==> src/rtl/servo_move_sequencer_pkg.sv <==
// Shared types for the servo move sequencer: direction codes, FSM states and
// the queued command layout.
package servo_move_sequencer_pkg;

  localparam int unsigned CMD_DUR_W = 12;

  localparam logic [2:0] DIR_STOP  = 3'b000;
  localparam logic [2:0] DIR_FWD   = 3'b001;
  localparam logic [2:0] DIR_BACK  = 3'b010;
  localparam logic [2:0] DIR_LEFT  = 3'b011;
  localparam logic [2:0] DIR_RIGHT = 3'b100;

  typedef enum logic [1:0] {
    ST_IDLE,
    ST_RUN,
    ST_SETTLE
  } state_t;

  typedef struct packed {
    logic [2:0]           dir;
    logic [CMD_DUR_W-1:0] dur;
  } cmd_t;

  // Codes above DIR_RIGHT are kept in the queue but never reach the servo.
  function automatic logic [2:0] servo_dir_of(input logic [2:0] dir);
    return (dir > DIR_RIGHT) ? DIR_STOP : dir;
  endfunction

endpackage

==> src/rtl/servo_move_sequencer_cmd_fifo.sv <==
// Synchronous command FIFO with flush; pointers wrap naturally because the
// depth is a power of two.
module servo_move_sequencer_cmd_fifo #(
  parameter int unsigned DEPTH = 4,
  parameter int unsigned WIDTH = 15
) (
  input  logic                       clk,
  input  logic                       rst_n,
  input  logic                       push,
  input  logic                       pop,
  input  logic                       flush,
  input  logic [WIDTH-1:0]           wdata,
  output logic [WIDTH-1:0]           rdata,
  output logic [$clog2(DEPTH):0]     count,
  output logic                       full,
  output logic                       empty
);

  localparam int unsigned PTR_W = $clog2(DEPTH);
  localparam int unsigned CNT_W = PTR_W + 1;

  logic [WIDTH-1:0] mem [DEPTH];
  logic [PTR_W-1:0] wr_ptr;
  logic [PTR_W-1:0] rd_ptr;
  logic             do_push;
  logic             do_pop;

  assign full    = (count == CNT_W'(DEPTH));
  assign empty   = (count == '0);
  assign do_push = push & ~full & ~flush;
  assign do_pop  = pop & ~empty & ~flush;
  assign rdata   = mem[rd_ptr];

  always_ff @(posedge clk) begin
    if (!rst_n || flush) begin
      wr_ptr <= '0;
      rd_ptr <= '0;
      count  <= '0;
    end else begin
      if (do_push) wr_ptr <= wr_ptr + PTR_W'(1);
      if (do_pop)  rd_ptr <= rd_ptr + PTR_W'(1);
      count <= count + CNT_W'(do_push) - CNT_W'(do_pop);
    end
  end

  // Storage needs no reset; validity is tracked by count.
  always_ff @(posedge clk) begin
    if (do_push) mem[wr_ptr] <= wdata;
  end

endmodule

==> src/rtl/servo_move_sequencer.sv <==
// Timed motion-command scheduler: queues {dir, dur_ms} commands and drives the
// servo controller for exactly the commanded time, followed by a settle gap.
module servo_move_sequencer
  import servo_move_sequencer_pkg::*;
#(
  parameter int unsigned CYCLES_PER_MS = 50000,
  parameter int unsigned SETTLE_MS     = 20,
  parameter int unsigned FIFO_DEPTH    = 4,
  parameter int unsigned DUR_W         = 12
) (
  input  logic             clk,
  input  logic             rst_n,
  input  logic             cmd_valid,
  output logic             cmd_ready,
  input  logic [2:0]       cmd_dir,
  input  logic [DUR_W-1:0] cmd_dur,
  input  logic             abort,
  output logic [2:0]       servo_dir,
  output logic             servo_load,
  output logic             busy,
  output logic             done
);

  localparam int unsigned CMD_W      = 3 + DUR_W;
  localparam int unsigned CNT_W      = $clog2(FIFO_DEPTH) + 1;
  localparam int unsigned PRE_W      = $clog2(CYCLES_PER_MS);
  localparam int unsigned SETTLE_RAW = SETTLE_MS * CYCLES_PER_MS;
  localparam int unsigned SETTLE_CYC = (SETTLE_RAW == 0) ? 1 : SETTLE_RAW;
  localparam int unsigned SET_W      = (SETTLE_CYC < 2) ? 1 : $clog2(SETTLE_CYC);

  localparam logic [PRE_W-1:0] PRE_LAST = PRE_W'(CYCLES_PER_MS - 1);
  localparam logic [SET_W-1:0] SET_LAST = SET_W'(SETTLE_CYC - 1);

  state_t             state;
  logic [PRE_W-1:0]   presc;
  logic [DUR_W-1:0]   ms_left;
  logic [SET_W-1:0]   settle_cnt;

  logic               push;
  logic               pop;
  logic [CMD_W-1:0]   head;
  logic [CNT_W-1:0]   count;
  logic               full;
  logic               empty;
  logic [2:0]         head_dir;
  logic [DUR_W-1:0]   head_dur;
  logic               settle_end;

  assign cmd_ready  = ~full & ~abort & rst_n;
  assign push       = cmd_valid & cmd_ready;
  assign busy       = (state != ST_IDLE) | (count != '0);
  assign head_dir   = head[CMD_W-1 -: 3];
  assign head_dur   = head[DUR_W-1:0];
  assign settle_end = (state == ST_SETTLE) && (settle_cnt == SET_LAST);
  // Next command leaves the queue from IDLE or at the last settle cycle.
  assign pop        = ~empty & ((state == ST_IDLE) | settle_end);

  servo_move_sequencer_cmd_fifo #(
    .DEPTH (FIFO_DEPTH),
    .WIDTH (CMD_W)
  ) u_cmd_fifo (
    .clk   (clk),
    .rst_n (rst_n),
    .push  (push),
    .pop   (pop),
    .flush (abort),
    .wdata ({cmd_dir, cmd_dur}),
    .rdata (head),
    .count (count),
    .full  (full),
    .empty (empty)
  );

  always_ff @(posedge clk) begin
    if (!rst_n || abort) begin
      state      <= ST_IDLE;
      presc      <= '0;
      ms_left    <= '0;
      settle_cnt <= '0;
      servo_dir  <= DIR_STOP;
      servo_load <= 1'b1;
      done       <= 1'b0;
    end else begin
      servo_load <= 1'b0;
      done       <= 1'b0;
      case (state)
        ST_IDLE: ;
        ST_RUN: begin
          if (presc == PRE_LAST) begin
            presc   <= '0;
            ms_left <= ms_left - DUR_W'(1);
            if (ms_left == DUR_W'(1)) begin
              state      <= ST_SETTLE;
              settle_cnt <= '0;
              servo_dir  <= DIR_STOP;
              servo_load <= 1'b1;
            end
          end else begin
            presc <= presc + PRE_W'(1);
          end
        end
        ST_SETTLE: begin
          if (settle_end) begin
            done       <= 1'b1;
            settle_cnt <= '0;
            state      <= ST_IDLE;
          end else begin
            settle_cnt <= settle_cnt + SET_W'(1);
          end
        end
        default: state <= ST_IDLE;
      endcase

      // Dispatch overrides the case above; zero-length moves go straight to settle.
      if (pop) begin
        servo_load <= 1'b1;
        presc      <= '0;
        settle_cnt <= '0;
        ms_left    <= head_dur;
        if (head_dur != '0) begin
          state     <= ST_RUN;
          servo_dir <= servo_dir_of(head_dir);
        end else begin
          state     <= ST_SETTLE;
          servo_dir <= DIR_STOP;
        end
      end
    end
  end

endmodule

==> config.mk <==
export PLATFORM = asap7
export DESIGN_NAME = servo_move_sequencer
export DESIGN_NICKNAME = d
export VERILOG_FILES = /design/src/rtl/servo_move_sequencer_pkg.sv /design/src/rtl/servo_move_sequencer_cmd_fifo.sv /design/src/rtl/servo_move_sequencer.sv
export SDC_FILE = /design/constraint.sdc
export NUM_CORES = 1
export LEC_CHECK = 0
export BUFFER_PORTS_ARGS = -buffer_cell BUFx2_ASAP7_75t_R
export CORE_MARGIN = 3
export CORE_UTILIZATION = 40
export CORNER = WC
export CTS_CLUSTER_SIZE = 12
export DETAILED_ROUTE_END_ITERATION = 8
export PLACE_DENSITY = 0.63
export SLEW_MARGIN = 30
export SYNTH_ARGS = -nofsm -noshare
export SYNTH_HDL_FRONTEND = slang
export SYNTH_SLANG_ARGS = --single-unit
==> constraint.sdc <==
# times in ps, capacitances in fF
create_clock -name clk -period 1430 [get_ports clk]
set_clock_uncertainty 20 [all_clocks]
set_input_delay 214.5 -clock clk [delete_from_list [all_inputs] [get_ports clk]]
set_output_delay 214.5 -clock clk [all_outputs]
set_load 2 [all_outputs]
==> results.yml, run 1 <==
logic_synthesis:
  syn_avg_cell_area_um2: 0.1258
  synth_top_area_share_pct: 38.99
  async_reset_ff_share_pct: 0
  ys_ff_latch: 124
  synth_cell_types: 36
  synth.net_count: 757
  synth_ff_type: "DFFHQNx1"
  yosysTopAreaCell: "DFFHQNx1"
  synthTopCellsByArea: "DFFHQNx1 (39%), NAND2x1 (11%), OA21x2 (9.0%)"
  synth_area_um2: 92.73
  ys_seq_area_share_pct: 38.99
  syn-instance-count: 737
  yosys_warnings: 1
min_path:
  worstHoldPathType: "reg2reg"
die:
  coreArea_um2: 225.3
  initial_core_util_pct: 41.15
  die_area_um2: 450.5
  rows: 55
  die_h_um: 21.23
  fp.dieW_um: 21.23
  ios: 26
global_routing:
  m3_usage_pct: 9.100
  globalRoute.totalOverflow: 0
  grt_max_degree: 32
  grt_use_m4_pct: 1.899
  grt_pass1_vias: 5909
  grt.busiest_layer: "M2"
  grt_usage_pct: 4.644
  grt_pass1_wl_um: 2835
  grt_util_m2_pct: 10.30
clock_tree:
  h-tree-depth: 4
  root_buffer: "BUFx4"
  cts_buffers: 17
  clock_latency_ps: 128
  tritoncts: "built"
  hold_buffers: 0
  cts_setup_buffers: 0
  clockBufferDepth: 2
  clk_pin_slew_worst_paths_ps: 25
  post_cts_resized: 0
  clock_sinks: 124
detailed_routing:
  wl_m2_um: 722
  dr.pass1.iters: 4
  drt_iter0_markers: 143
  drcViolationCount: 0
  vias_per_cell: 7.235
  vias: 6323
  final_antenna_net_count: 0
  totalWireLength_um: 1746
  wl_per_cell_um: 1.998
  dr_wl_m3_um: 852
  dr_wl_m4_um: 131
timing:
  finalSetupTns_ps: 0
  fin_crit_sh_pct: 49.09
  hold_violations: 0
  fmax_mhz: 1425
  rsz0062_at_grt: "false"
  setup_viol: 0
  tightest_slew_ps: 198.5
  fin_crit_ps: 702.0
  whs_ps: 75.22
  drv_slew: 0
  slew-limit-headroom_pct: 37.96
worst_setup_path:
  cp.depth: 11
  worst-r2r-setup-slack_ps: 728
  reg2reg_to: "u_cmd_fifo.count[2]"
  crit_buf_inv: 1
  critPathMaxFanout: 8
  critPathRequiredTime_ps: 1527
  r2r_cells: 11
  regToRegStartpoint: "settle_cnt[0]"
  critPathLaunchType: "flip-flop"
  critical-path-slowest-cell: "DFFHQNx1"
  path_cells: "OR3x1 > NOR2x1 > AND4x1 > AO21x1 > BUFx6f > AO21x1 > AND3x1 > FAx1 > XNOR2x2 > XNOR2x2 > AND2x2"
  cp-end-kind: "flip-flop"
  crit_type: "reg2reg"
  critPathLaunch: "settle_cnt[0]"
  critPathMaxStageDelay_ps: 114
  crit_end: "u_cmd_fifo.count[2]"
  crit_family: "simple AND/OR/NAND/NOR gates"
  cp_data_arrival_time_ps: 799
cells_and_area:
  area_growth_pct: 11.70
  drive_above_1_share_pct: 33.12
  filler_cell_count: 1088
  stdcell_count: 874
  final_util_pct: 45.97
  antenna_cells: 0
  nNetsFinal: 771
placement:
  place_inst: 832
  placement.io_buffers: 25
  hpwl_um: 1200
  gp_congestion: 0.5470
power:
  p_leak_nw: 1374
  ir_drop_mv: 0.7710
  power.density_mw_per_mm2: 2139
  power_w: 0.0002216
outcome:
  status: "completed"
job:
  max_cap_viol_count: 0
[tightest hold or removal path, cell delays in order, from the launching register on]
cell      delay, ps
DFFHQNx1         72
INVx1            15
AO32x1           30
[layout make-up]
type	count	area [um2]	area share (%)
clock buffers	21	4.651	4.490
inverters	65	2.901	2.801
repair buffers	44	4.432	4.279
well taps	110	3.208	3.097
clock inverters	11	2.333	2.252
multi-input cells	499	49.88	48.16
flip-flops and latches	124	36.17	34.92
[layer usage]
layer  up-vias  share of wire, %
M5           0               2.2
M6           0                 0
M4          31               7.5
M7           -                 0
M2        3482                41
M3         241                49
M1        2569                 -
[logic make-up (layout without fill, tap and decap cells)]
kind of cell,after synthesis,in the layout,synth area share [%]
flops,124,124,38.99
fa+ha+maj,1,1,0.2201
buf+inv,114,141,7.217
compound gates,196,196,23.07
xor+xnor,10,10,1.745
simple gates,292,292,28.76
[synthesized netlist by cell type (3+ instances only)]
cell type	count
AOI21x1	16
AND5x1	5
INVx1	64
NOR2x1	16
AO32x1	5
DFFHQNx1	124
AND3x2	4
AND2x2	21
OAI21x1	16
AO21x1	31
OA211x2	37
OR3x1	37
AND3x1	37
BUFx2	46
OR2x2	17
AOI211x1	3
AND4x1	13
OA21x2	82
OR4x1	21
OR5x1	4
XNOR2x2	8
NAND2x1	112
[worst min path at each step]
| stage | slack [ps] | end | start | cells past startpoint |
|---|---|---|---|---|
| 2_1_floorplan | 74 | u_cmd_fifo.mem[0][14] | u_cmd_fifo.mem[0][14] | 2 |
| 3_3_place_gp | 76 | servo_dir[2] | servo_dir[2] | 2 |
| 3_5_place_dp | 76 | servo_dir[2] | servo_dir[2] | 2 |
| 4_1_cts | 76 | servo_dir[2] | servo_dir[2] | 2 |
| 5_1_grt | 77 | servo_dir[1] | servo_dir[1] | 2 |
| 6_report | 75 | servo_dir[2] | servo_dir[2] | 2 |
[layout by cell type (no fill, tap or decap), types with 2 or more instances in the layout]
cell type     instances
BUFx2                30
INVx6                 4
OA21x2               82
CKINVDCx5p33          2
AO21x1               31
NAND3x1               2
XNOR2x2               8
AND2x2               21
OR5x1                 4
BUFx6f                5
AOI21x1              16
AND5x1                5
DFFHQNx1            123
NAND2x1             112
CKINVDCx6p67          2
OR3x1                37
NOR2x1               16
INVx1                64
AND3x1               37
AND3x2                4
BUFx10               24
BUFx24                2
OR4x1                21
AOI211x1              3
BUFx3                 2
OR5x2                 2
AO32x1                5
AND4x1               13
OA211x2              37
OA31x2                2
OAI21x1              16
OR2x2                17
INVx5                 3
[state kept, by name (all words and copies together), names as in the netlist, named ones only]
signal / cells
u_cmd_fifo.mem: 60
settle_cnt: 20
presc: 16
ms_left: 12
servo_dir: 3
u_cmd_fifo.count: 3
state: 2
u_cmd_fifo.rd_ptr: 2
u_cmd_fifo.wr_ptr: 2
done: 1
servo_load: 1
[power by group]
part	switching (W)	total [W]	leakage, nW	internal (W)
registers	0.00000403	0.0000925	362	0.0000881
logic	0.0000133	0.0000302	891	0.0000160
clock network	0.0000399	0.0000989	121	0.0000589
[metrics by stage]
step | setup WS (ps) | cell area, um2
2_1_floorplan | 790.8 | 92.73
3_3_place_gp | 697.3 | 94.35
3_5_place_dp | 736.2 | 94.96
4_1_cts | 731.0 | 101.9
5_1_grt | 716.1 | 103.6
6_report | 728.0 | 103.6
Power figures use the tool's default switching activity.
==> run 2: changes to the inputs <==
Clock period 1430 ps to 700 ps, I/O delays scaled along.
==> run 2 against run 1 <==
  * Worst setup slack worse by 650 ps
  * Routed wire length is 0.57% lower
  * Total power is 110% higher
  * Sequential power is 100% higher
  * Critical path depth is 1 lower
  * Maximum frequency is 12% higher
  * First-iteration DRC count is 15% lower
  * Register-to-register slack worse by 650 ps
  * Core utilization is 0.35 points lower
  * Cell area is 0.76% lower
  * Clock power is 120% higher
  * Worst hold slack worse by 58 ps
  * Largest cell class unchanged
==> results.yml, run 2 (synthesis results as in run 1) <==
outcome:
  status: "completed"
clock_tree:
  cts_buffers: 17
  clock_sinks: 124
  h-tree-depth: 4
  clk_pin_slew_worst_paths_ps: 22
  root_buffer: "BUFx4"
  tritoncts: "built"
  clockBufferDepth: 2
  cts_setup_buffers: 0
  post_cts_resized: 0
  clock_latency_ps: 124
  hold_buffers: 2
worst_setup_path:
  critPathMaxFanout: 11
  critPathLaunchType: "flip-flop"
  cp_data_arrival_time_ps: 705
  critPathRequiredTime_ps: 780
  cp-end-kind: "flip-flop"
  crit_type: "reg2reg"
cells_and_area:
  largest_register_ffs: 60
  drive_above_1_share_pct: 33.72
  regMostFlops: "u_cmd_fifo.mem"
  nNetsFinal: 778
  final_cell_area_um2: 102.8
  area_growth_pct: 10.85
  top_regs: "u_cmd_fifo.mem: 60 flops, settle_cnt: 20 flops, presc: 16 flops"
  final_cell_mix: "DFFHQNx1 (123), NAND2x1 (112), OA21x2 (82)"
  antenna_cells: 0
  layout_commonest_cell: "DFFHQNx1"
power:
  seqPwrFrac_pct: 40.2
  p_comb_share_pct: 13.0
  switching_share_pct: 23.25
  clockPowerShare_pct: 46.8
  power_w: 0.0004688
  internal_power_w: 0.0003585
  ir_drop_mv: 1.772
  power.density_mw_per_mm2: 4561
  p_leak_nw: 1348
  switching_power_w: 0.0001090
detailed_routing:
  vias_per_cell: 7.145
  dr.pass1.iters: 4
  wl_per_cell_um: 1.970
  totalWireLength_um: 1736
  drt_iter0_markers: 122
  final_antenna_net_count: 0
  vias: 6295
  drcViolationCount: 0
placement:
  gp_congestion: 0.5578
  hpwl_um: 1194
  placement.io_buffers: 25
  placed_area_um2: 94.92
global_routing:
  grt_usage_pct: 4.671
  grt_max_degree: 43
  globalRoute.totalOverflow: 0
  grt_pass1_vias: 5882
  grt_pass1_wl_um: 2847
die:
  rows: 55
  die_area_um2: 450.5
  fp.dieW_um: 21.23
  ios: 26
  coreArea_um2: 225.3
  die_h_um: 21.23
  initial_core_util_pct: 41.15
timing:
  fmax_mhz: 1599
  fin_crit_ps: 625.3
  fin_crit_sh_pct: 89.33
  hold_violations: 0
  finalSetupTns_ps: 0
  slew-limit-headroom_pct: 49.82
  rsz0062_at_grt: "false"
  drv_slew: 0
  setup_viol: 0
  tightest_slew_ps: 160.6
min_path:
  worstHoldPathType: "in2reg"
job:
  max_cap_viol_count: 0
## run 2: cell count changes in the layout (fill, tap and decap cells not counted), sizes merged
cell     delta
CKINVDC     -4
INV         -1
BUF        +12
## run 2: metal layers
layer  wire, um  vias to the layer above  GRT usage [%]
M7            0                        -              0
M6            0                        0              0
M5           38                        0          1.489
M4          123                       40          1.755
M3          849                      234          9.145
M2          725                     3439          10.30
M1            -                     2582              -
## run 2: final cells by class
type,instances,area [um2]
repair buffers,51,3.849
flip-flops and latches,124,36.17
clock inverters,6,0.8019
clock buffers,26,5.978
fillers,1089,122.5
inverters,65,2.901
multi-input cells,499,49.88
well taps,110,3.208
## run 2: critical path, cell delays in order (launching register included)
cell	delay, ps
DFFHQNx1	99
OR3x1	74
NOR2x1	35
AND4x1	61
AOI21x1	55
OR3x1	55
AND3x1	32
FAx1	35
XNOR2x2	65
XNOR2x2	43
AND2x2	28
## run 2: per-stage QoR
stage	util [%]	hold slack, ps	std cells	setup WS (ps)
3_5_place_dp	42.12	75.68	834	78.11
3_3_place_gp	42.12	75.80	834	82.95
6_report	45.62	16.85	881	74.71
4_1_cts	45.20	0.09917	868	76.30
5_1_grt	45.62	10.24	881	54.46
2_1_floorplan	-	74.43	737	60.81
## run 2: power groups by stage
stage	Combinational, W	Sequential [W]	Clock (W)
finish	0.0000608	0.000188	0.000220
CTS	0.0000602	0.000188	0.000221
detailed placement	0.0000598	0.000194	0
global route	0.0000642	0.000189	0.000228
floorplan	0.0000534	0.000193	0
global placement	0.0000591	0.000194	0
## run 2: worst paths after layout
kind                         endpoint  depth (start not counted)     startpoint  slack, ps
setup reg to reg  u_cmd_fifo.count[2]                         10  settle_cnt[1]         75
hold reg to reg          servo_dir[1]                          2   servo_dir[1]         75
hold / removal             ms_left[9]                          2          rst_n         17
setup / recovery  u_cmd_fifo.count[2]                         10  settle_cnt[1]         75
==> run 3: changes to the inputs <==
Settings changed: CORE_UTILIZATION 40 to 30, PLACE_DENSITY 0.63 to 0.52.
==> run 3 against run 2 <==
  * Routed wire length grew 5.6%
  * Maximum frequency grew 1.9%
  * Die area grew 23%
  * Worst hold slack lost 11 ps
  * Register-to-register slack gained 12 ps
  * Clock-buffer cell count shrank 3
  * Core utilization shrank 12 points
  * Highest routed layer unchanged
==> results.yml, run 3 (synthesis results as in run 1) <==
min_path:
  worstHoldPathType: "in2reg"
timing:
  hold_violations: 0
  fmax_mhz: 1629
  slew-limit-headroom_pct: 48.75
  finalSetupTns_ps: 0
  fin_crit_ps: 613.7
  rsz0062_at_grt: "false"
  setup_viol: 0
  tightest_slew_ps: 164.0
  drv_slew: 0
  fin_crit_sh_pct: 87.67
worst_setup_path:
  critPathRequiredTime_ps: 782
  critPathMaxFanout: 5
  critical-path-slowest-cell: "DFFHQNx1"
  cp_data_arrival_time_ps: 695
  crit_type: "reg2reg"
  cp-end-kind: "flip-flop"
  critPathMaxStageDelay_ps: 100
  critPathLaunchType: "flip-flop"
  path_cells: "OR3x1 > NOR2x1 > AND4x1 > AOI21x1 > OR3x1 > AND3x1 > FAx1 > XNOR2x2 > XNOR2x2 > AND2x2"
clock_tree:
  clk_pin_slew_worst_paths_ps: 22
  cts_setup_buffers: 0
  clock_latency_ps: 125
  cts_buffers: 17
  root_buffer: "BUFx4"
  clockBufferDepth: 2
  tritoncts: "built"
  h-tree-depth: 4
  clock_sinks: 124
cells_and_area:
  area_growth_pct: 10.77
  nNetsFinal: 781
  regMostFlops: "u_cmd_fifo.mem"
  final_cell_mix: "DFFHQNx1 (123), NAND2x1 (112), OA21x2 (82)"
  top_regs: "u_cmd_fifo.mem: 60 flops, settle_cnt: 20 flops, presc: 16 flops"
  drive_above_1_share_pct: 33.98
  antenna_cells: 0
  largest_register_ffs: 60
  layout_commonest_cell: "DFFHQNx1"
  filler_cell_count: 1484
detailed_routing:
  vias_per_cell: 6.909
  vias: 6232
  drcViolationCount: 0
  wl_per_cell_um: 2.033
  totalWireLength_um: 1834
  drt_iter0_markers: 143
  dr.pass1.iters: 3
  final_antenna_net_count: 0
power:
  p_leak_nw: 1338
  power_w: 0.0004429
  ir_drop_mv: 1.613
  power.density_mw_per_mm2: 4312
global_routing:
  grt_pass1_vias: 5697
  grt_pass1_wl_um: 2901
  grt_usage_pct: 4.006
  globalRoute.totalOverflow: 0
  grt_max_degree: 32
placement:
  hpwl_um: 1252
  placement.io_buffers: 25
  gp_congestion: 0.5310
outcome:
  status: "completed"
die:
  coreArea_um2: 303.3
  fp.dieW_um: 23.58
  initial_core_util_pct: 30.58
  die_h_um: 23.58
  ios: 26
  rows: 64
  die_area_um2: 556.1
job:
  max_cap_viol_count: 0
[run 3: changes by cell type in the layout (fill, tap and decap cells not counted), sizes merged]
cell / delta
INV: +3
[run 3: repair_timing]
item                                   in CTS  in global routing
endpoints found under the hold margin      11                 34
resized for setup                           0                  0
hold buffers                                3                  9
[run 3: per-stage QoR]
| stage | cells | setup slack (ps) | cell area (um2) | hold slack [ps] | util, % |
|---|---|---|---|---|---|
| floorplan | 737 | 60.81 | 92.73 | 74.43 | - |
| global placement | 858 | 89.22 | 95.97 | 75.20 | 31.64 |
| detailed placement | 858 | 85.42 | 95.97 | 75.32 | 31.64 |
| CTS | 893 | 86.54 | 102.1 | 0.01904 | 33.65 |
| global route | 902 | 72.36 | 102.7 | 0.2857 | 33.87 |
| finish | 902 | 86.30 | 102.7 | 5.786 | 33.87 |
[run 3: layout make-up]
type	instances	area [um2]	share of cell area, %
multi-input combinational	499	49.88	48.56
sequential	124	36.17	35.22
clock buffer	23	4.841	4.713
timing repair buffer	54	4.155	4.045
tap	128	3.732	3.634
inverter	65	2.901	2.825
clock inverter	9	1.035	1.008
[run 3: critical path: cells and delay by family, from the launching register on]
family | cells | cell delay [ps]
compound gates | 1 | 41
xor+xnor | 2 | 107
fa+ha+maj | 1 | 35
flops | 1 | 100
simple gates | 6 | 288
[run 3: worst paths after layout]
path	from	to	slack, ps	cells past startpoint
setup / recovery	settle_cnt[1]	u_cmd_fifo.count[2]	86	10
hold / removal	cmd_dur[2]	u_cmd_fifo.mem[0][2]	6	2
setup reg to reg	settle_cnt[1]	u_cmd_fifo.count[2]	86	10
hold reg to reg	servo_dir[1]	servo_dir[1]	75	2
[run 3: routing by layer]
| layer | vias up | wire (um) | global-route usage, % |
|---|---|---|---|
| M7 | - | 0 | 0 |
| M6 | 0 | 0 | 0 |
| M5 | 0 | 45 | 1.177 |
| M4 | 33 | 113 | 1.513 |
| M3 | 180 | 852 | 7.589 |
| M2 | 3431 | 822 | 9.198 |
| M1 | 2588 | - | - |
[run 3: power breakdown]
group,internal [W],total (W),switching [W],leakage [nW]
clock network,0.000119,0.000194,0.0000744,114
registers,0.000180,0.000188,0.00000794,362
logic,0.0000327,0.0000609,0.0000274,862
